The PDK used here is IHP SG13G2 with a modified .lib file: the timing, capacitance and power values were changed, while the .lef, .gds and wire RC files are unchanged. All results below are for the modified .lib, and differ from what the original PDK gives.

<file path="src/rtl/pb_irq_arbiter.sv">
// Round-robin interrupt arbiter and cause/pending/overrun register block for the PicoBlaze I/O bus.
// Optional ack timeout is enabled by defining IRQ_TIMEOUT_EN.
module pb_irq_arbiter #(
    parameter int          NUM_SRC        = 4,
    parameter logic [7:0]  CAUSE_PORT     = 8'h25,
    parameter logic [7:0]  PEND_PORT      = 8'h26,
    parameter logic [7:0]  OVR_PORT       = 8'h27,
    parameter logic [7:0]  MASK_PORT      = 8'h35,
    parameter int          TIMEOUT_CYCLES = 1024
) (
    input  logic               sysclk,
    input  logic               sysreset,
    input  logic [NUM_SRC-1:0] src_req,
    input  logic [7:0]         port_id,
    input  logic [7:0]         out_port,
    input  logic               writestrobe,
    input  logic               readstrobe,
    input  logic               interrupt_ack,
    output logic               interrupt,
    output logic [7:0]         rd_data,
    output logic               irq_busy
);

    typedef enum logic [1:0] {
        S_IDLE,
        S_ASSERT,
        S_HOLDOFF
    } state_t;

    state_t state, state_next;

    logic [NUM_SRC-1:0] pending, mask, overrun;
    logic [NUM_SRC-1:0] eligible, pick_vec, clr_vec, gid_vec, retry_vec;
    logic [NUM_SRC-1:0] ovr_new, ovr_kept;
    logic [2:0]         grant_id, rr_ptr, rr_pick;
    logic [3:0]         rr_idx;
    logic [7:0]         elig8;
    logic               rr_found;
    logic               cause_valid, timeout_flag, hold_cnt;
    logic               grant_fire, timeout_fire;
    logic               cause_rd, mask_wr, ovr_wr;
    logic               unused_bits;

    assign eligible   = pending & mask;
    assign grant_fire = (state == S_IDLE) && (|eligible);
    assign cause_rd   = readstrobe  && (port_id == CAUSE_PORT);
    assign mask_wr    = writestrobe && (port_id == MASK_PORT);
    assign ovr_wr     = writestrobe && (port_id == OVR_PORT);
    assign unused_bits = ^out_port;

    // Rotating search: first eligible source after the last one granted.
    always_comb begin
        elig8    = 8'(eligible);
        rr_found = 1'b0;
        rr_pick  = rr_ptr;
        rr_idx   = '0;
        for (int i = 1; i <= NUM_SRC; i++) begin
            rr_idx = {1'b0, rr_ptr} + 4'(i);
            if (rr_idx >= 4'(NUM_SRC)) rr_idx = rr_idx - 4'(NUM_SRC);
            if (!rr_found && elig8[rr_idx[2:0]]) begin
                rr_found = 1'b1;
                rr_pick  = rr_idx[2:0];
            end
        end
    end

    assign pick_vec  = NUM_SRC'(8'd1 << rr_pick);
    assign gid_vec   = NUM_SRC'(8'd1 << grant_id);
    assign clr_vec   = grant_fire   ? pick_vec : '0;
    assign retry_vec = timeout_fire ? gid_vec  : '0;

    // A request landing on a bit the grant is clearing re-sets it and is not an overrun.
    assign ovr_new  = src_req & pending & ~clr_vec;
    assign ovr_kept = ovr_wr ? (overrun & ~out_port[NUM_SRC-1:0]) : overrun;

`ifdef IRQ_TIMEOUT_EN
    localparam int CW = $clog2(TIMEOUT_CYCLES) + 1;
    logic [CW-1:0] to_cnt;

    always_ff @(posedge sysclk or posedge sysreset) begin
        if (sysreset)                to_cnt <= '0;
        else if (grant_fire)         to_cnt <= '0;
        else if (state == S_ASSERT)  to_cnt <= to_cnt + CW'(1);
    end

    assign timeout_fire = (state == S_ASSERT) && !interrupt_ack &&
                          (to_cnt == CW'(TIMEOUT_CYCLES - 1));
`else
    logic unused_cfg;
    assign timeout_fire = 1'b0;
    assign unused_cfg   = (TIMEOUT_CYCLES == 0);
`endif

    // NOTE: state and registers use non-blocking assignments only; comb blocks default every output first so no latches form.
    always_ff @(posedge sysclk or posedge sysreset) begin
        if (sysreset) state <= S_IDLE;
        else          state <= state_next;
    end

    always_comb begin
        state_next = state;
        unique case (state)
            S_IDLE:    if (grant_fire) state_next = S_ASSERT;
            S_ASSERT:  if (interrupt_ack || timeout_fire) state_next = S_HOLDOFF;
            S_HOLDOFF: if (hold_cnt) state_next = S_IDLE;
            default:   state_next = S_IDLE;
        endcase
    end

    always_comb begin
        interrupt = (state == S_ASSERT);
        irq_busy  = (state != S_IDLE);
    end

    always_ff @(posedge sysclk or posedge sysreset) begin
        if (sysreset) begin
            pending      <= '0;
            overrun      <= '0;
            mask         <= '1;
            grant_id     <= '0;
            rr_ptr       <= 3'(NUM_SRC - 1);
            cause_valid  <= 1'b0;
            timeout_flag <= 1'b0;
            hold_cnt     <= 1'b0;
        end else begin
            pending  <= (pending & ~clr_vec) | src_req | retry_vec;
            overrun  <= ovr_kept | ovr_new;
            hold_cnt <= (state == S_HOLDOFF) && !hold_cnt;
            if (mask_wr) mask <= out_port[NUM_SRC-1:0];
            if (grant_fire) begin
                grant_id <= rr_pick;
                rr_ptr   <= rr_pick;
            end
            if (grant_fire)    cause_valid <= 1'b1;
            else if (cause_rd) cause_valid <= 1'b0;
            if (timeout_fire)  timeout_flag <= 1'b1;
            else if (cause_rd) timeout_flag <= 1'b0;
        end
    end

    always_ff @(posedge sysclk or posedge sysreset) begin
        if (sysreset) begin
            rd_data <= 8'h00;
        end else begin
            case (port_id)
                CAUSE_PORT: rd_data <= {cause_valid, timeout_flag, 3'b000, grant_id};
                PEND_PORT:  rd_data <= 8'(pending);
                OVR_PORT:   rd_data <= 8'(overrun);
                default:    rd_data <= 8'h00;
            endcase
        end
    end

endmodule

</file>
<file path="config.mk">
export PLATFORM = ihp-sg13g2
export DESIGN_NAME = pb_irq_arbiter
export DESIGN_NICKNAME = d
export VERILOG_FILES = /design/src/rtl/pb_irq_arbiter.sv
export SDC_FILE = /design/constraint.sdc
export NUM_CORES = 1
export LEC_CHECK = 0
export ABC_AREA = 1
export BUFFER_PORTS_ARGS = -buffer_cell sg13g2_buf_2
export CAP_MARGIN = 20
export CORE_UTILIZATION = 53
export DETAILED_ROUTE_END_ITERATION = 7
export LIB_FILES = /design/modified/sg13g2_stdcell_typ_1p20V_25C.lib
export PLACE_DENSITY_LB_ADDON = 0.25
export SLEW_MARGIN = 20
export SYNTH_ARGS = -nofsm -noshare
export SYNTH_HDL_FRONTEND = slang
export SYNTH_SLANG_ARGS = --single-unit
export TNS_END_PERCENT = 30
</file>
<file path="constraint.sdc">
create_clock -name sysclk -period 4.7 [get_ports sysclk]
set_clock_uncertainty 0.05 [all_clocks]
set_input_delay 0.94 -clock sysclk [delete_from_list [all_inputs] [get_ports sysclk]]
set_output_delay 0.94 -clock sysclk [all_outputs]
set_load 0.01 [all_outputs]
</file>
<file path="ihp-sg13g2_excerpts/config.mk">
# From ihp-sg13g2/config.mk (excerpt)
# A value set with ?= is a default, which the design's own settings replace.
export DONT_USE_CELLS += \
sg13g2_lgcp_1 \
sg13g2_sighold \
sg13g2_slgcp_1 \
sg13g2_dfrbp_2
export IO_PLACER_V ?= Metal2
export IO_PLACER_H ?= Metal3
export MIN_ROUTING_LAYER    ?= Metal2
export MAX_ROUTING_LAYER    ?= Metal5
</file>
<file path="ihp-sg13g2_excerpts/tech.lef">
# From ihp-sg13g2/lef/sg13g2_tech.lef (excerpt)
LAYER Metal1
  TYPE ROUTING ;
  DIRECTION HORIZONTAL ;
  PITCH 0.42 ;
  WIDTH 0.16 ;
END Metal1
LAYER Metal2
  TYPE ROUTING ;
  DIRECTION VERTICAL ;
  PITCH 0.48 ;
  WIDTH 0.20 ;
END Metal2
LAYER Metal3
  TYPE ROUTING ;
  DIRECTION HORIZONTAL ;
  PITCH 0.42 ;
  WIDTH 0.20 ;
END Metal3
LAYER Metal4
  TYPE ROUTING ;
  DIRECTION VERTICAL ;
  PITCH 0.48 ;
  WIDTH 0.20 ;
END Metal4
LAYER Metal5
  TYPE ROUTING ;
  DIRECTION HORIZONTAL ;
  PITCH 0.42 ;
  WIDTH 0.20 ;
END Metal5
# From ihp-sg13g2/lef/sg13g2_stdcell.lef (excerpt)
SITE CoreSite
  CLASS CORE ;
  SIZE 0.48 BY 3.78 ;
END CoreSite
</file>
<file path="ihp-sg13g2_excerpts/setRC.tcl">
# From ihp-sg13g2/setRC.tcl (excerpt)
# Resistance in kohm and capacitance in pF, per um of wire. Final timing uses extracted values instead.
set_layer_rc -layer Metal2 -resistance 2.53519E-03 -capacitance 1.69121E-04
set_layer_rc -layer Metal3 -resistance 1.54329E-03 -capacitance 1.82832E-04
set_layer_rc -layer Metal4 -resistance 6.31424E-04 -capacitance 1.66454E-04
set_layer_rc -layer Metal5 -resistance 6.84051E-04 -capacitance 8.57431E-05
set_wire_rc -signal -resistance 2.07259E-03 -capacitance 1.73072E-04
set_wire_rc -clock -resistance 2.48603E-03 -capacitance 1.44812E-04
</file>
<file path="ihp-sg13g2_excerpts/modified/cells.lib">
/* Modified .lib (not the original IHP SG13G2 values) */
/* An excerpt, not the whole library; the values are the modified ones that the flow read. It holds,
   for a selection of cell families, the type with the most total area after synthesis (run 1). Some
   cells of the worst setup path after synthesis (run 1) are included. Some of that path's arcs have
   their delay table, with only the index points near the path's slews and loads. The other tables
   are samples, cut to their first index points. Everything else is left out. */
/* /design/modified/sg13g2_stdcell_typ_1p20V_25C.lib (modified) */
library (sg13g2_stdcell_typ_1p20V_25C) {
  delay_model : table_lookup;
  capacitive_load_unit (1,pf);
  leakage_power_unit : "1pW";
  time_unit : "1ns";
  voltage_unit : "1V";
  input_threshold_pct_fall : 50;
  input_threshold_pct_rise : 50;
  nom_voltage : 1.2;
  output_threshold_pct_fall : 50;
  output_threshold_pct_rise : 50;
  slew_lower_threshold_pct_fall : 20;
  slew_lower_threshold_pct_rise : 20;
  slew_upper_threshold_pct_fall : 80;
  slew_upper_threshold_pct_rise : 80;
  power_lut_template (POWER_7x7ds1) {
    variable_1 : input_transition_time;
    variable_2 : total_output_net_capacitance;
  }
  lu_table_template (TIMING_DELAY_7x7ds1) {
    variable_1 : input_net_transition;
    variable_2 : total_output_net_capacitance;
  }
  power_lut_template (passive_POWER_7x1ds1) {
    variable_1 : input_transition_time;
  }
  cell (sg13g2_a21o_1) {
    area : 12.7008;
    cell_leakage_power : 353;
    pin (X) {
      direction : "output";
      function : "((A1*A2)+B1)";
      timing () {
        related_pin : "A1";
        timing_sense : positive_unate;
        timing_type : combinational;
        cell_rise (TIMING_DELAY_7x7ds1) {
          index_1 ("0.0186, 0.0966");
          index_2 ("0.001, 0.0234, 0.039");
          values ( \
            "0.143768, 0.269599, 0.347942", \
            "0.207625, 0.333677, 0.411983" \
          );
        }
      }
    }
    pin (A1) {
      direction : "input";
      capacitance : 0.00312522;
      rise_capacitance : 0.00311648;
      fall_capacitance : 0.00313397;
    }
    pin (A2) {
      direction : "input";
      capacitance : 0.00322844;
      rise_capacitance : 0.0032791;
      fall_capacitance : 0.00317777;
    }
    pin (B1) {
      direction : "input";
      capacitance : 0.00302637;
      rise_capacitance : 0.00310035;
      fall_capacitance : 0.00295241;
    }
  }
  cell (sg13g2_and2_1) {
    area : 9.072;
    cell_leakage_power : 228.433;
    pin (X) {
      direction : "output";
      function : "(A*B)";
      timing () {
        related_pin : "A";
        timing_sense : positive_unate;
        timing_type : combinational;
        cell_rise (TIMING_DELAY_7x7ds1) {
          index_1 ("0.0186, 0.0966");
          index_2 ("0.001, 0.0234");
          values ( \
            "0.078894, 0.160748", \
            "0.1172, 0.200212" \
          );
        }
      }
    }
    pin (A) {
      direction : "input";
      capacitance : 0.00325448;
      rise_capacitance : 0.00325679;
      fall_capacitance : 0.00325215;
    }
    pin (B) {
      direction : "input";
      capacitance : 0.00324623;
      rise_capacitance : 0.00331456;
      fall_capacitance : 0.00317791;
    }
  }
  cell (sg13g2_buf_1) {
    area : 7.2576;
    cell_leakage_power : 118.039;
    pin (X) {
      direction : "output";
      function : "A";
      timing () {
        related_pin : "A";
        timing_sense : positive_unate;
        timing_type : combinational;
        cell_rise (TIMING_DELAY_7x7ds1) {
          index_1 ("0.0186, 0.0966");
          index_2 ("0.001, 0.0234");
          values ( \
            "0.0506949, 0.117621", \
            "0.0846338, 0.152213" \
          );
        }
      }
    }
    pin (A) {
      direction : "input";
      capacitance : 0.00291977;
      rise_capacitance : 0.00295762;
      fall_capacitance : 0.00288192;
    }
  }
  cell (sg13g2_dfrbpq_1) {
    area : 48.9888;
    cell_leakage_power : 969.98;
    pin (Q) {
      direction : "output";
      function : "IQ";
      timing () {
        related_pin : "CLK";
        timing_sense : non_unate;
        timing_type : rising_edge;
        cell_rise (TIMING_DELAY_7x7ds1) {
          index_1 ("0.0186, 0.0966, 0.174");
          index_2 ("0.001, 0.0234");
          values ( \
            "0.248536, 0.352274", \
            "0.308274, 0.412926", \
            "0.349088, 0.453548" \
          );
        }
      }
    }
    pin (CLK) {
      direction : "input";
      capacitance : 0.00357289;
      rise_capacitance : 0.00383046;
      fall_capacitance : 0.00327238;
      internal_power () {
        rise_power (passive_POWER_7x1ds1) {
          index_1 ("0.0186, 0.0966");
          values ( \
            "0.010384, 0.0100209" \
          );
        }
      }
    }
    pin (D) {
      direction : "input";
      capacitance : 0.00183131;
      rise_capacitance : 0.00181829;
      fall_capacitance : 0.00184434;
    }
    pin (RESET_B) {
      direction : "input";
      capacitance : 0.00656179;
      rise_capacitance : 0.0065746;
      fall_capacitance : 0.00655111;
    }
    ff (IQ,IQN) {
      clear : "RESET_B'";
      clocked_on : "CLK";
      next_state : "D";
    }
  }
  cell (sg13g2_inv_1) {
    area : 5.4432;
    cell_leakage_power : 143.017;
    pin (Y) {
      direction : "output";
      function : "!(A)";
      timing () {
        related_pin : "A";
        timing_sense : negative_unate;
        timing_type : combinational;
        cell_rise (TIMING_DELAY_7x7ds1) {
          index_1 ("0.0186, 0.0966, 0.174");
          index_2 ("0.001, 0.0234, 0.039");
          values ( \
            "0.0230325, 0.0950845, 0.143513", \
            "0.0446134, 0.142664, 0.193023", \
            "0.0553944, 0.180354, 0.236585" \
          );
        }
      }
      internal_power () {
        related_pin : "A";
        rise_power (POWER_7x7ds1) {
          index_1 ("0.0186, 0.0966, 0.174");
          index_2 ("0.001, 0.0234");
          values ( \
            "0.00113878, 0.0014644", \
            "0.00113844, 0.00128314", \
            "0.00127605, 0.00124136" \
          );
        }
      }
    }
    pin (A) {
      direction : "input";
      capacitance : 0.00355564;
      rise_capacitance : 0.00361981;
      fall_capacitance : 0.00349148;
    }
  }
  cell (sg13g2_nand2_1) {
    area : 7.2576;
    cell_leakage_power : 130.805;
    pin (Y) {
      direction : "output";
      function : "!(A*B)";
      timing () {
        related_pin : "A";
        timing_sense : negative_unate;
        timing_type : combinational;
        cell_fall (TIMING_DELAY_7x7ds1) {
          index_1 ("0.0966, 0.174, 0.3294");
          index_2 ("0.001, 0.0234, 0.039");
          values ( \
            "0.0719864, 0.225215, 0.313041", \
            "0.0894509, 0.273629, 0.367458", \
            "0.113334, 0.349731, 0.459805" \
          );
        }
      }
      timing () {
        related_pin : "B";
        timing_sense : negative_unate;
        timing_type : combinational;
        cell_fall (TIMING_DELAY_7x7ds1) {
          index_1 ("0.0186, 0.0966, 0.174, 0.3294");
          index_2 ("0.001, 0.0234");
          values ( \
            "0.0476828, 0.174318", \
            "0.0811844, 0.224482", \
            "0.100601, 0.267048", \
            "0.125573, 0.336717" \
          );
        }
      }
      internal_power () {
        related_pin : "B";
        rise_power (POWER_7x7ds1) {
          index_1 ("0.0186, 0.0966");
          index_2 ("0.001, 0.0234");
          values ( \
            "0.00136189, 0.00146489", \
            "0.00125538, 0.00136985" \
          );
        }
      }
    }
    pin (A) {
      direction : "input";
      capacitance : 0.00372285;
      rise_capacitance : 0.00377666;
      fall_capacitance : 0.00366904;
    }
    pin (B) {
      direction : "input";
      capacitance : 0.00384177;
      rise_capacitance : 0.00399388;
      fall_capacitance : 0.00368966;
    }
  }
  cell (sg13g2_nor2_1) {
    area : 7.2576;
    cell_leakage_power : 134.336;
    pin (Y) {
      direction : "output";
      function : "!(A+B)";
      timing () {
        related_pin : "B";
        timing_sense : negative_unate;
        timing_type : combinational;
        cell_rise (TIMING_DELAY_7x7ds1) {
          index_1 ("0.0966, 0.174");
          index_2 ("0.001, 0.0234");
          values ( \
            "0.0880606, 0.306814", \
            "0.106718, 0.357038" \
          );
        }
      }
    }
    pin (A) {
      direction : "input";
      capacitance : 0.0026758;
      rise_capacitance : 0.00265072;
      fall_capacitance : 0.00270088;
    }
    pin (B) {
      direction : "input";
      capacitance : 0.00256877;
      rise_capacitance : 0.00263364;
      fall_capacitance : 0.0025039;
    }
  }
  cell (sg13g2_nor3_1) {
    area : 9.072;
    pin (Y) {
      direction : "output";
      function : "!(A+B+C)";
      timing () {
        related_pin : "A";
        timing_sense : negative_unate;
        timing_type : combinational;
        cell_rise (TIMING_DELAY_7x7ds1) {
          index_1 ("0.0186, 0.0966");
          index_2 ("0.001, 0.0234, 0.039");
          values ( \
            "0.115918, 0.416159, 0.622334", \
            "0.154533, 0.457506, 0.664328" \
          );
        }
      }
    }
    pin (A) {
      direction : "input";
      capacitance : 0.00264966;
      rise_capacitance : 0.00261371;
      fall_capacitance : 0.0026856;
    }
    pin (B) {
      direction : "input";
      capacitance : 0.00265959;
      rise_capacitance : 0.00265113;
      fall_capacitance : 0.00266805;
    }
    pin (C) {
      direction : "input";
      capacitance : 0.00255091;
      rise_capacitance : 0.00261904;
      fall_capacitance : 0.00248278;
    }
  }
  cell (sg13g2_o21ai_1) {
    area : 9.072;
    cell_leakage_power : 202.624;
    pin (Y) {
      direction : "output";
      function : "!((A1+A2)*B1)";
      timing () {
        related_pin : "A2";
        timing_sense : negative_unate;
        timing_type : combinational;
        cell_rise (TIMING_DELAY_7x7ds1) {
          index_1 ("0.0966, 0.174");
          index_2 ("0.001, 0.0234");
          values ( \
            "0.116025, 0.332629", \
            "0.143275, 0.378569" \
          );
        }
      }
    }
    pin (A1) {
      direction : "input";
      capacitance : 0.00320297;
      rise_capacitance : 0.00329097;
      fall_capacitance : 0.00311497;
    }
    pin (A2) {
      direction : "input";
      capacitance : 0.00317357;
      rise_capacitance : 0.00335116;
      fall_capacitance : 0.00299598;
    }
    pin (B1) {
      direction : "input";
      capacitance : 0.00304915;
      rise_capacitance : 0.00313464;
      fall_capacitance : 0.00296366;
    }
  }
  cell (sg13g2_tielo) {
    area : 7.2576;
    cell_leakage_power : 115.118;
    pin (L_LO) {
      direction : "output";
      function : "0";
    }
  }
  cell (sg13g2_xnor2_1) {
    area : 14.5152;
    cell_leakage_power : 296.046;
    pin (Y) {
      direction : "output";
      function : "!(A^B)";
      timing () {
        related_pin : "A";
        timing_sense : non_unate;
        timing_type : combinational;
        cell_rise (TIMING_DELAY_7x7ds1) {
          index_1 ("0.0186, 0.0966, 0.174");
          index_2 ("0.001, 0.0234, 0.039");
          values ( \
            "0.0630995, 0.216241, 0.320563", \
            "0.0950478, 0.253556, 0.3583", \
            "0.114895, 0.285786, 0.391434" \
          );
        }
      }
    }
    pin (A) {
      direction : "input";
      capacitance : 0.0053407;
      rise_capacitance : 0.00537223;
      fall_capacitance : 0.00530917;
    }
    pin (B) {
      direction : "input";
      capacitance : 0.00483389;
      rise_capacitance : 0.00485413;
      fall_capacitance : 0.00481366;
    }
  }
}
</file>
Results with the modified .lib:
After elaboration in Yosys (flattened, before gate mapping)
Index checks and enable logic that the tools add are counted.
{"block": "classes", "addsub": 8, "mul": 0, "n_div": 0, "order_cmp": 8, "eq_ne": 9, "n_shift": 1, "mux": 28, "bitwise": 9, "n_reduce_logical": 17}
{"cell": "equality test 8 x 6 -> 1 bit, second input constant", "count": 4}
{"cell": "two-way mux 3 bit", "count": 8}
{"cell": "case mux 8 bit (3 select lines)", "count": 1}
{"cell": "bitwise AND 4 bit", "count": 5}
{"cell": "greater-or-equal comparator 4 x 3 -> 1 bit, second input constant", "count": 4}
{"cell": "< comparator 3 x 4 -> 1 bit, second input constant", "count": 4}
{"cell": "binary-select mux 1 bit (select 3 bit)", "count": 4}
{"cell": "subtractor 3 bit, second input constant", "count": 4}
{"cell": "two-way mux 1 bit", "count": 9}
{"cell": "adder 3 x 2 -> 4 bit, second input constant", "count": 2}
{"cell": "logical AND 1 bit", "count": 8}
{"cell": "two-way mux 4 bit", "count": 2}
{"cell": "NOT 4 bit", "count": 2}
{"cell": "bitwise OR 4 bit", "count": 2}
{"cell": "two-way mux 2 bit", "count": 3}
{"cell": "inequality test 2 bit, second input constant", "count": 3}
{"cell": "case mux 2 bit (3 select lines)", "count": 1}
{"cell": "adder 3 x 1 -> 4 bit, second input constant", "count": 1}
{"cell": "adder 3 x 3 -> 4 bit, second input constant", "count": 1}
{"cell": "logical NOT 1 bit", "count": 4}
{"cell": "nonzero test 2 bit", "count": 2}
{"cell": "OR reduction 4 bit", "count": 1}
{"cell": "<< shifter 1 x 3 -> 4 bit, first input constant", "count": 1}
{"cell": "AND reduction 3 bit", "count": 1}
{"cell": "other kinds (3)", "count": 3}
{"block": "word_totals", "reg_bits": 30, "latch_bits": 0, "ramBits": 0, "romBits": 0, "input_bits": 25, "output_inout_bits": 10, "elab_cells": 89, "n_memories": 0}

Depth between registers and ports, before layout
Gate-level depths: netlist (run 1).
{"block": "depth", "ltp_word": 20, "mapped_depth": 14, "depth_no_buf": 14}

Least setup slack after synthesis (run 1)
OpenSTA, ideal clock, no wires.
{"block": "synth_timing", "path_type": "in2reg", "start": "input port_id[6]", "end": "register overrun[0]", "setup_ps": 204, "t_arrival_ps": 2078, "required_ps": 4446, "slack_ps": 2368, "path_stages": 6, "path_buffers": 0, "path_cell_list": "nor3_1 -> nand2_1 -> nor2_1 -> nand2_1 -> o21ai_1 -> nand2_1"}
{"block": "synth_between", "elab_chain_cells": 4}
{"item": "start: declaration", "line": "14", "source": "input logic [7:0] port_id,"}
{"item": "equality test 8 x 6 -> 1 bit", "line": "48", "source": "assign ovr_wr = writestrobe && (port_id == OVR_PORT);"}
{"item": "logical AND 1 bit", "line": "48"}
{"item": "two-way mux 4 bit", "line": "74", "source": "assign ovr_kept = ovr_wr ? (overrun & ~out_port[NUM_SRC-1:0]) : overrun;"}
{"item": "bitwise OR 4 bit", "line": "127", "source": "overrun <= ovr_kept | ovr_new;"}
{"item": "end signal: assignment", "line": "127"}
{"item": "end: declaration", "line": "32", "source": "logic [NUM_SRC-1:0] pending, mask, overrun;"}
No other way between the ends.
A chain may end at the register's enable or synchronous reset.

Worst setup path in the final report (run 1)
{"block": "layout_timing", "start": "register rr_ptr[0]", "end": "register pending[3]"}
{"block": "layout_between", "elab_chain_cells": 20, "elab_cells_between_ends": 42}
{"item": "start: declaration", "line": "35", "source": "logic [2:0] grant_id, rr_ptr, rr_pick;"}
{"item": "start signal: assignment", "line": "121", "source": "rr_ptr <= 3'(NUM_SRC - 1);"}
{"item": "start signal: assignment", "line": "132", "source": "rr_ptr <= rr_pick;"}
{"item": "adder 3 x 1 -> 4 bit", "line": "58", "source": "rr_idx = {1'b0, rr_ptr} + 4'(i);"}
{"item": "greater-or-equal comparator 4 x 3 -> 1 bit or subtractor 3 bit (tied branches)", "line": "59", "source": "if (rr_idx >= 4'(NUM_SRC)) rr_idx = rr_idx - 4'(NUM_SRC);"}
{"item": "two-way mux 3 bit", "line": "59"}
{"item": "binary-select mux 1 bit (select 3 bit)", "line": "60", "source": "if (!rr_found && elig8[rr_idx[2:0]]) begin"}
{"item": "two-way mux 1 bit (not written as such)", "line": "60"}
{"item": "two-way mux 1 bit", "line": "60"}
{"item": "logical NOT 1 bit", "line": "60"}
{"item": "logical AND 1 bit", "line": "60"}
{"item": "(+4 left out)"}
{"item": "logical NOT 1 bit", "line": "60"}
{"item": "logical AND 1 bit", "line": "60"}
{"item": "two-way mux 3 bit (*)", "line": "60"}
{"item": "<< shifter 1 x 3 -> 4 bit (*)", "line": "67", "source": "assign pick_vec = NUM_SRC'(8'd1 << rr_pick);"}
{"item": "two-way mux 4 bit (*)", "line": "69", "source": "assign clr_vec = grant_fire ? pick_vec : '0;"}
{"item": "NOT 4 bit (*)", "line": "126", "source": "pending <= (pending & ~clr_vec) | src_req | retry_vec;"}
{"item": "bitwise AND 4 bit (*)", "line": "126"}
{"item": "bitwise OR 4 bit (*)", "line": "126"}
{"item": "end signal: assignment", "line": "126"}
{"item": "end: declaration", "line": "32"}
Every way passes the cells marked *; elsewhere a longest branch is shown, timed or not. The select of a mux whose other input is x is not followed.

Cells and area after synthesis (run 1), for the excerpt's cell types
{"cell": "dfrbpq_1", "count": 26, "area_um2": 1273.7}
{"cell": "nand2_1", "count": 42, "area_um2": 304.8}
{"cell": "inv_1", "count": 23, "area_um2": 125.2}
{"cell": "nor2_1", "count": 16, "area_um2": 116.1}
{"cell": "o21ai_1", "count": 11, "area_um2": 99.8}
{"cell": "a21o_1", "count": 4, "area_um2": 50.8}
{"cell": "buf_1", "count": 4, "area_um2": 29.0}
{"cell": "xnor2_1", "count": 2, "area_um2": 29.0}
{"cell": "nor3_1", "count": 3, "area_um2": 27.2}
{"cell": "and2_1", "count": 2, "area_um2": 18.1}
{"cell": "tielo", "count": 1, "area_um2": 7.3}
{"cell": "other types (12)", "count": 48, "area_um2": 475.3}
{"cell": "all cells", "count": 182, "area_um2": 2556.5}

Worst setup path after synthesis (run 1), arc by arc
OpenSTA, ideal clock, no wires.
{"block": "synth_path_start", "path_type": "in2reg", "input_arrival_ns": 0.9400}
{"cell": "nor3_1", "arc": "A->Y", "edge_in_out": "fall->rise", "input_slew_ns": 0.0000, "fanout": 3, "load_pF": 0.0120, "arc_delay_ns": 0.2540}
{"cell": "nand2_1", "arc": "B->Y", "edge_in_out": "rise->fall", "input_slew_ns": 0.2803, "fanout": 2, "load_pF": 0.0050, "arc_delay_ns": 0.1529}
{"cell": "nor2_1", "arc": "B->Y", "edge_in_out": "fall->rise", "input_slew_ns": 0.0986, "fanout": 5, "load_pF": 0.0184, "arc_delay_ns": 0.2587}
{"cell": "nand2_1", "arc": "A->Y", "edge_in_out": "rise->fall", "input_slew_ns": 0.2606, "fanout": 4, "load_pF": 0.0120, "arc_delay_ns": 0.2074}
{"cell": "o21ai_1", "arc": "A2->Y", "edge_in_out": "fall->rise", "input_slew_ns": 0.1622, "fanout": 1, "load_pF": 0.0040, "arc_delay_ns": 0.1702}
{"cell": "nand2_1", "arc": "B->Y", "edge_in_out": "rise->fall", "input_slew_ns": 0.1286, "fanout": 1, "load_pF": 0.0018, "arc_delay_ns": 0.0950}
{"block": "synth_path_end", "t_arrival_ns": 2.0782, "required_ns": 4.4458, "slack_ns": 2.3676}

Results with the modified .lib:
==> key figures, run 1 <==
Clock tree
  • Clock slew at reported path FFs: 0.09 ns
  • # Post-CTS Setup Buffers: 0
  • Post-cts resize count: 0
  • Skew-Pair Late Insertion Delay: 0.23 ns
  • Cell at the root of the clock tree: buf_2
  • CTS tree: done
  • Cts hold-fix bufs: 0
  • Clock Path Buffers: 2
  • H-tree depth: 2
  • Clk sinks: 26
  • CTS buffer count: 5

Routing
  • DRT Pass-1 Iters: 4
  • DR vias: 1,222
  • DR WL/cell: 20.5 um
  • Routed Antenna Nets: 0
  • Initial drt markers: 45
  • Vias per cell: 5.61
  • WL final: 4470 um
  • Drt drc: 0

Synthesis
  • Netlist Area Pre-Place: 2560 sq um
  • Synth cell types: 23
  • Synth Warn #: 1
  • Area contributors post-synth: dfrbpq_1 (50%), nand2_1 (12%), nand3_1 (6.4%)
  • Sequential fraction of the synthesis area: 49.8%
  • Syn Inst Count: 182
  • Yosys reg bits: 26
  • Most numerous cell in the Yosys netlist: nand2_1
  • Yosys top cell area share: 49.8%
  • Main synth FF type: dfrbpq_1
  • Mean Syn Cell Area: 14.0 sq um
  • Commonest cells post-synth: nand2_1 (42), dfrbpq_1 (26), inv_1 (23)
  • Synth area leader: dfrbpq_1

GRT
  • Vias in the first global route: 1,265
  • Global-route wire length before repair: 7420 um
  • Number of antenna violations at the first check in global routing: 0
  • GRT Total Usage: 6.12%
  • GR Overflow Total: 0
  • Largest net degree at the start of global routing: 9

Outcome
  • Status: finished clean

Timing
  • RSZ-0062 raised after global routing: false
  • Max Clock Freq: 397 MHz
  • Final hold violations: 0
  • Final Slew Violations: 0
  • Fin crit share: 53.6%
  • Max-fanout violation count: 0
  • Slew HR: 72.7%
  • Slew @ Worst Pin: 0.685 ns
  • Worst setup margin: 2.18 ns
  • # setup viols final: 0
  • Setup_tns: 0 ns
  • Tmin final: 2.52 ns

Cells and area
  • Storage element area: 1270 sq um
  • Area taken by multi-input logic gates: 1090 sq um
  • Design area: 2870 sq um
  • Share of cells above drive strength 1: 22.5%
  • Nets: 243
  • FILL cells: 257
  • Synthesis-to-finish area growth: 12.3%
  • Non-Filler Instances: 218
  • Antenna diodes: 0

Floorplan
  • N_taps: 0
  • Die Y: 104 um
  • Initial Util: 54.4%
  • FP Rows: 18
  • Core area: 4700 sq um
  • Die area: 10,900 sq um
  • Die Width: 104 um
  • Ports: 35

Critical path
  • Flop-to-flop setup slack: 2.18 ns
  • Worst reg2reg endpoint: pending[3]
  • Reg2Reg Depth: 10
  • Critical Path Start: rr_ptr[0]
  • Crit path capture: pending[3]
  • Worst EP required: 4.70 ns
  • Critical Path End Type: register
  • CP Data Arrival Time: 2.52 ns
  • Startpoint Class: register
  • Crit-path max FO: 7
  • FF-to-FF Start: rr_ptr[0]
  • WS Path Type: reg2reg

Placement
  • Dpl ws: 2.01 ns
  • Buffers on Ports: 27
  • HPWL after DPL: 3750 um
  • Cell Count Post-Placement: 211
  • Placed cell area: 2820 sq um
  • Gpl congestion: 0.477

Power and ir drop
  • Power per standard cell area: 257 nW/um^2
  • Leakage power of the design: 245 nW
  • Worst vdd ir: 3620 uV
  • Tot Pwr: 0.739 mW

Min path
  • Hold Path Class: reg2reg

Flow run
  • Max_cap viols: 0
[worst max-delay path, stage by stage, from the launching register on]
cell and delay (ns):
dfrbpq_1 0.55, nand3_1 0.34, nand3_1 0.16, nand2_1 0.10, nand2_1 0.09, nand2_2 0.12
o21ai_1 0.22, xnor2_1 0.24, nand3_1 0.27, nand2_1 0.13, nand2b_2 0.08
[power breakdown]
part           internal [mW]  total (mW)  switching (mW)
Sequential             0.331       0.366          0.0343
Combinational         0.0892       0.304           0.215
Clock                 0.0175      0.0691          0.0514
Total                  0.438       0.739           0.300
[cell families (layout without fill, tap and decap cells)]
group                     Yosys count  after routing  share of synthesized area, %
AOI/OAI and AO/OA                  19             19                          7.38
xor gates and xnor gates            2              2                          1.14
DFF                                26             26                          49.8
and+or+nand+nor                   103            103                          34.1
buffers and inverters              31             65                          7.31
other                               1              3                         0.284
[cell type report]
class | instances | share of cell area (%)
sequential | 26 | 44.3
multi-input combinational | 124 | 37.9
timing repair buffer | 31 | 9.54
inverter | 27 | 5.50
clock buffer | 5 | 1.58
tie | 3 | 0.758
clock inverter | 2 | 0.379
[metrics by stage]
stage | hold WS [ns] | utilization, %
after floorplan | 0.328 | -
after global placement | 0.346 | 59.9
after detailed placement | 0.358 | 59.9
after CTS | 0.394 | 61.1
after global routing | 0.412 | 61.1
final | 0.382 | 61.1
[cell usage in the layout (no fill, tap or decap), types with 4 or more instances in the layout]
cell / netlist / routed
dfrbpq_1: 26 / 26
nand2_2: 8 / 8
a21o_1: 4 / 4
buf_1: 4 / 4
inv_1: 23 / 25
nand3_1: 18 / 18
o21ai_1: 11 / 11
nand2_1: 42 / 42
buf_2: 0 / 32
nor2_1: 16 / 16
[state kept, by name (all words and copies together), names as in the netlist]
name         flops
cause_valid      1
grant_id         2
hold_cnt         1
mask             4
overrun          4
pending          4
rd_data          5
rr_ptr           3
state            2
[worst min-delay path by stage]
stage,start,to,slack (ns),depth (start not counted)
2_1_floorplan,hold_cnt,hold_cnt,0.33,1
3_3_place_gp,hold_cnt,hold_cnt,0.35,1
3_5_place_dp,hold_cnt,hold_cnt,0.36,1
4_1_cts,hold_cnt,hold_cnt,0.39,1
5_1_grt,hold_cnt,hold_cnt,0.41,1
6_report,hold_cnt,hold_cnt,0.38,1
[routing by layer]
layer / wire length, um / GRT usage, %
Metal2: 2490 / 16.7
Metal3: 1770 / 8.79
Metal4: 202 / 0
Metal5: 0 / 0
No activity file was read; power rests on OpenSTA's default activity.
==> run 2, diff against run 1 <==
Settings changed: CORE_UTILIZATION 53 to 49.
Clock period 4.7 ns to 2.21 ns, I/O delays scaled along.
Results with the modified .lib:
==> key figures, run 2 (synthesis results as in run 1) <==
Critical path
  • WS Path Type: reg2reg (unchanged)
  • FF-to-FF Start: rr_ptr[0] (unchanged)
  • Startpoint Class: register (unchanged)
  • Worst EP required: 2.18 ns (was 4.70 ns)
  • Worst-path cell chain: buf_8, buf_2, nand2_2, nand2_2, buf_4, nand2_2, nand2_2, nand2_2, nand2_2, nor2_2, nand2b_1, nand2_2, nand3_1, buf_2, nand3_1, nand2_1 (was nand3_1, nand3_1, nand2_1, nand2_1, nand2_2, o21ai_1, xnor2_1, nand3_1, nand2_1, nand2b_2)
  • Worst reg2reg endpoint: overrun[2] (was pending[3])
  • CP Data Arrival Time: 2.25 ns (was 2.52 ns)
  • CP top delay family: simple AND/OR/NAND/NOR gates (unchanged)
  • Crit-path max FO: 4 (was 7)
  • Flop-to-flop setup slack: -0.07 ns (was 2.18 ns)
  • Reg2Reg Depth: 16 (was 10)
  • CP most frequent cell: nand2_2
  • Critical Path End Type: register (unchanged)
  • Worst stage delay on the critical path: 0.32 ns (was 0.55 ns)
  • WP buf/inv: 4 (was 0)
  • Max stage delay cell, worst path: dfrbpq_2 (was dfrbpq_1)

GRT
  • Global-route wire length before repair: 8060 um (was 7420 um)
  • GR Layer Usage Metal3: 9.47% (was 8.79%)
  • Grt peak-use layer: Metal2 (unchanged)
  • Metal4 usage: 0% (unchanged)
  • Number of antenna violations at the first check in global routing: 0 (unchanged)
  • Largest net degree at the start of global routing: 9 (unchanged)
  • GR Overflow Total: 0 (unchanged)
  • Vias in the first global route: 1,384 (was 1,265)
  • Metal2 usage: 17.2% (was 16.7%)
  • GRT Total Usage: 6.44% (was 6.12%)

Power and ir drop
  • Seq pwr share: 41.2% (was 49.5%)
  • Power per standard cell area: 579 nW/um^2 (was 257 nW/um^2)
  • Combinational power share: 49.1% (was 41.1%)
  • Pint: 1.09 mW (was 0.438 mW)
  • Clock Power Share: 9.7% (was 9.4%)
  • Worst vdd ir: 7710 uV (was 3620 uV)
  • Sw Share: 41.2% (was 40.7%)
  • Net Switching: 0.765 mW (was 0.300 mW)
  • Leakage power of the design: 225 nW (was 245 nW)

Routing
  • DR WL/cell: 20.2 um (was 20.5 um)
  • Vias per cell: 5.46 (was 5.61)
  • Routed Antenna Nets: 0 (unchanged)
  • WL final: 4990 um (was 4470 um)
  • Drt drc: 0 (unchanged)
  • DR vias: 1,348 (was 1,222)
  • DRT Pass-1 Iters: 4 (unchanged)
  • Initial drt markers: 67 (was 45)

Outcome
  • Status: finished, violations left (was finished clean)
  • Failing checks: setup timing

Floorplan
  • Core area: 4870 sq um (was 4700 sq um)
  • Die Width: 107 um (was 104 um)
  • FP Rows: 18 (unchanged)
  • Die area: 11,500 sq um (was 10,900 sq um)
  • Initial Util: 52.5% (was 54.4%)
  • Die Y: 107 um (was 104 um)
  • N_taps: 0 (unchanged)
  • Ports: 35 (unchanged)

Timing
  • Max Clock Freq: 439 MHz (was 397 MHz)
  • Final hold violations: 0 (unchanged)
  • Max-fanout violation count: 0 (unchanged)
  • Slew @ Worst Pin: 0.336 ns (was 0.685 ns)
  • # setup viols final: 2 (was 0)
  • Setup_tns: -0.0691 ns (was 0 ns)
  • Tmin final: 2.28 ns (was 2.52 ns)
  • Slew HR: 86.6% (was 72.7%)
  • Worst setup margin: -0.0680 ns (was 2.18 ns)
  • Final Slew Violations: 0 (unchanged)
  • Final hold slack: 0.380 ns (was 0.382 ns)
  • Fin crit share: 103% (was 53.6%)
  • RSZ-0062 raised after global routing: true (was false)

Clock tree
  • Cell at the root of the clock tree: buf_4 (was buf_2)
  • H-tree depth: 2 (unchanged)
  • Skew-Pair Late Insertion Delay: 0.21 ns (was 0.23 ns)
  • CTS tree: done (unchanged)
  • Clock slew at reported path FFs: 0.06 ns (was 0.09 ns)
  • Clock Path Buffers: 2 (unchanged)
  • Clk sinks: 26 (unchanged)
  • CTS buffer count: 5 (unchanged)

Cells and area
  • Nets: 272 (was 243)
  • Biggest register: rd_data (unchanged)
  • Synthesis-to-finish area growth: 25.5% (was 12.3%)
  • Antenna diodes: 0 (unchanged)
  • Max reg flops: 5 (unchanged)
  • Share of cells above drive strength 1: 30.4% (was 22.5%)
  • Most frequent cells in the layout: nand2_1 (33), buf_2 (32), buf_1 (26) (was nand2_1 (42), buf_2 (32), dfrbpq_1 (26))
  • Commonest non-fill, non-tap cell in the layout: nand2_1 (unchanged)
  • Design area: 3210 sq um (was 2870 sq um)

Min path
  • Worst hold stages: 2 (was 1)
  • Endpoint, Worst Hold: mask[3] (was hold_cnt)
  • Hold Path Class: in2reg (was reg2reg)
  • Min-delay src: out_port[3] (was hold_cnt)

Placement
  • Placed cell area: 2960 sq um (was 2820 sq um)
  • Gpl congestion: 0.489 (was 0.477)
  • Buffers on Ports: 27 (unchanged)
  • HPWL after DPL: 4080 um (was 3750 um)

Flow run
  • Max_cap viols: 0 (unchanged)
==> run 2: cell count changes in the layout (fill, tap and decap cells not counted), sizes merged <==
cell,change
buf,+29
==> run 2: how the worst max path moves through the flow <==
stage,from,endpoint,cells after the start
6_report,rr_ptr[0],overrun[2],16
5_1_grt,rr_ptr[0],overrun[0],13
4_1_cts,rr_ptr[0],overrun[0],15
3_5_place_dp,rr_ptr[0],overrun[0],15
3_3_place_gp,rr_ptr[0],overrun[0],15
2_1_floorplan,rr_ptr[0],pending[1],10
==> run 2: routing by layer <==
layer / wire length, um / up-vias
Metal5: 0 / -
Metal4: 130 / 0
Metal3: 2000 / 32
Metal2: 2860 / 596
Metal1: - / 720
==> run 2: repair_timing <==
item                       4_1_cts  5_1_grt
hold buffers                     0        0
resized for setup               17        6
pin swaps                       10        7
setup buffers                    7        3
setup endpoints to repair       10       12
==> run 2: per-stage QoR <==
stage | util, % | total power [mW] | cells | setup WS [ns]
detailed placement | 60.8 | 1.51 | 230 | -0.156
finish | 65.9 | 1.86 | 247 | -0.0680
global route | 65.9 | 1.98 | 247 | -0.232
global placement | 60.8 | 1.46 | 230 | 0.0167
CTS | 65.0 | 1.79 | 244 | -0.0106
floorplan | - | 1.27 | 184 | 0.160
==> run 2: layout make-up <==
type / instances / area, sq um
clock buffers: 5 / 72.6
clock inverters: 2 / 10.9
fillers: 256 / 1660
inverters: 27 / 158
multi-input cells: 124 / 1150
flip-flops and latches: 26 / 1280
tie cells: 3 / 21.8
repair buffers: 60 / 517
==> run 2: power groups by stage <==
stage	registers, mW	logic, mW	clock network [mW]
after global placement	0.771	0.690	0
after floorplan	0.773	0.500	0
after global routing	0.773	1.00	0.200
after detailed placement	0.774	0.737	0
after CTS	0.765	0.847	0.183
final	0.765	0.912	0.180
==> run 3, diff against run 2 <==
Settings changed: CTS_BUF_LIST set to sg13g2_buf_8 sg13g2_buf_16, HOLD_SLACK_MARGIN set to 0.05.
Results with the modified .lib:
==> key figures, run 3 (synthesis results as in run 1) <==
Cells and area
  • Max reg flops: 5 (unchanged)
  • Most frequent cells in the layout: nand2_1 (34), buf_2 (30), buf_1 (28) (was nand2_1 (33), buf_2 (32), buf_1 (26))
  • Biggest register: rd_data (unchanged)
  • Commonest non-fill, non-tap cell in the layout: nand2_1 (unchanged)
  • Synthesis-to-finish area growth: 26.6% (was 25.5%)
  • Design area: 3240 sq um (was 3210 sq um)
  • Share of cells above drive strength 1: 28.3% (was 30.4%)
  • Antenna diodes: 0 (unchanged)
  • Nets: 272 (unchanged)
  • Final Util: 66.5% (was 65.9%)

Critical path
  • Worst EP required: 2.12 ns (was 2.18 ns)
  • CP Data Arrival Time: 2.14 ns (was 2.25 ns)
  • Crit-path max FO: 3 (was 4)
  • Startpoint Class: register (unchanged)
  • Critical Path End Type: register (unchanged)
  • WS Path Type: reg2reg (unchanged)

Timing
  • Final hold violations: 0 (unchanged)
  • Setup_tns: -0.0267 ns (was -0.0691 ns)
  • Max Clock Freq: 450 MHz (was 439 MHz)
  • Fin crit share: 101% (was 103%)
  • Tmin final: 2.22 ns (was 2.28 ns)
  • Max-fanout violation count: 0 (unchanged)
  • Worst setup margin: -0.0145 ns (was -0.0680 ns)
  • Final Slew Violations: 0 (unchanged)
  • Final hold slack: 0.383 ns (was 0.380 ns)
  • # setup viols final: 2 (unchanged)
  • RSZ-0062 raised after global routing: true (unchanged)
  • Slew HR: 86.6% (about the same)
  • Slew @ Worst Pin: 0.335 ns (was 0.336 ns)

Routing
  • Metal3 wire len: 2030 um (was 2000 um)
  • Metal2 Wirelength: 2780 um (was 2860 um)
  • DRT Pass-1 Iters: 4 (unchanged)
  • Top Metal Used: Metal5 (was Metal4)
  • Vias per cell: 5.49 (was 5.46)
  • Drt drc: 0 (unchanged)
  • WL final: 5080 um (was 4990 um)
  • Routed Antenna Nets: 0 (unchanged)
  • DR vias: 1,357 (was 1,348)
  • Wire length on Metal4: 251 um (was 130 um)
  • DR WL/cell: 20.6 um (was 20.2 um)
  • Initial drt markers: 77 (was 67)

GRT
  • Largest net degree at the start of global routing: 9 (unchanged)
  • GR Overflow Total: 0 (unchanged)
  • Global-route wire length before repair: 8160 um (was 8060 um)
  • Vias in the first global route: 1,393 (was 1,384)
  • Number of antenna violations at the first check in global routing: 0 (unchanged)
  • GRT Total Usage: 6.65% (was 6.44%)

Clock tree
  • Cell at the root of the clock tree: buf_8 (was buf_4)
  • Clock Path Buffers: 2 (unchanged)
  • CTS buffer count: 5 (unchanged)
  • Clock slew at reported path FFs: 0.03 ns (was 0.06 ns)
  • H-tree depth: 2 (unchanged)
  • CTS tree: done (unchanged)
  • Clk sinks: 26 (unchanged)
  • Skew-Pair Late Insertion Delay: 0.16 ns (was 0.21 ns)
  • Cts hold-fix bufs: 0 (unchanged)

Power and ir drop
  • Tot Pwr: 1.92 mW (was 1.86 mW)
  • Leakage power of the design: 220 nW (was 225 nW)
  • Worst vdd ir: 5590 uV (was 7710 uV)
  • Power per standard cell area: 594 nW/um^2 (was 579 nW/um^2)

Floorplan
  • Core area: 4870 sq um (unchanged)
  • Ports: 35 (unchanged)
  • N_taps: 0 (unchanged)
  • Die Y: 107 um (unchanged)
  • Die Width: 107 um (unchanged)
  • FP Rows: 18 (unchanged)
  • Die area: 11,500 sq um (unchanged)
  • Initial Util: 52.5% (unchanged)

Placement
  • Gpl congestion: 0.489 (unchanged)
  • Placed cell area: 2960 sq um (unchanged)
  • Buffers on Ports: 27 (unchanged)
  • HPWL after DPL: 4080 um (unchanged)

Outcome
  • Status: finished, violations left (unchanged)
  • Failing checks: setup timing (unchanged)

Flow run
  • Max_cap viols: 0 (unchanged)

Min path
  • Hold Path Class: reg2reg (was in2reg)
-- run 3: critical path, stage by stage (launching register included) --
cell and delay [ns]:
dfrbpq_2 0.31, buf_8 0.09, buf_1 0.08, nand2_2 0.07
nor2_2 0.05, nor2_1 0.13, nand2_2 0.12, nand2b_2 0.07
buf_2 0.09, buf_1 0.08, nand3_1 0.14, nand2_2 0.09
nand2b_1 0.12, nand2_2 0.10, nand3_1 0.19, buf_1 0.13
nand2_2 0.04, nand2b_1 0.08
-- run 3: power by group --
group,switching [mW],internal [mW]
sequential,0.0503,0.717
combinational,0.587,0.304
clock,0.132,0.131
-- run 3: worst paths after layout --
kind | cells after the start | endpoint | slack (ns) | from
setup / recovery | 17 | pending[2] | -0.01 | rr_ptr[0]
hold / removal | 1 | hold_cnt | 0.38 | hold_cnt
setup reg to reg | 17 | pending[2] | -0.01 | rr_ptr[0]
hold reg to reg | 1 | hold_cnt | 0.38 | hold_cnt
max in group asynchronous | 3 | state[0] | 1.00 | sysreset
min in group asynchronous | 2 | pending[3] | 0.76 | sysreset
-- run 3: layer usage --
layer | vias up | global-route usage (%)
Metal2 | 598 | 18.1
Metal5 | - | 0
Metal3 | 39 | 9.54
Metal4 | 2 | 0
Metal1 | 718 | -
-- run 3: final cells by class --
cell class / count / area (sq um)
fillers: 260 / 1630
flip-flops and latches: 26 / 1280
multi-input cells: 124 / 1140
repair buffers: 60 / 513
inverters: 27 / 158
clock buffers: 5 / 118
tie cells: 3 / 21.8
clock inverters: 2 / 10.9
-- run 3: what timing repair did --
item,in CTS,in global routing
setup buffers,8,2
pin swaps,8,7
gates resized for setup,12,5
endpoints found under the setup margin,10,12
-- run 3: metrics by stage --
step | cells | worst slack, ns
2_1_floorplan | 184 | 0.160
3_3_place_gp | 230 | 0.0167
5_1_grt | 247 | -0.214
3_5_place_dp | 230 | -0.156
6_report | 247 | -0.0145
4_1_cts | 245 | -0.0112
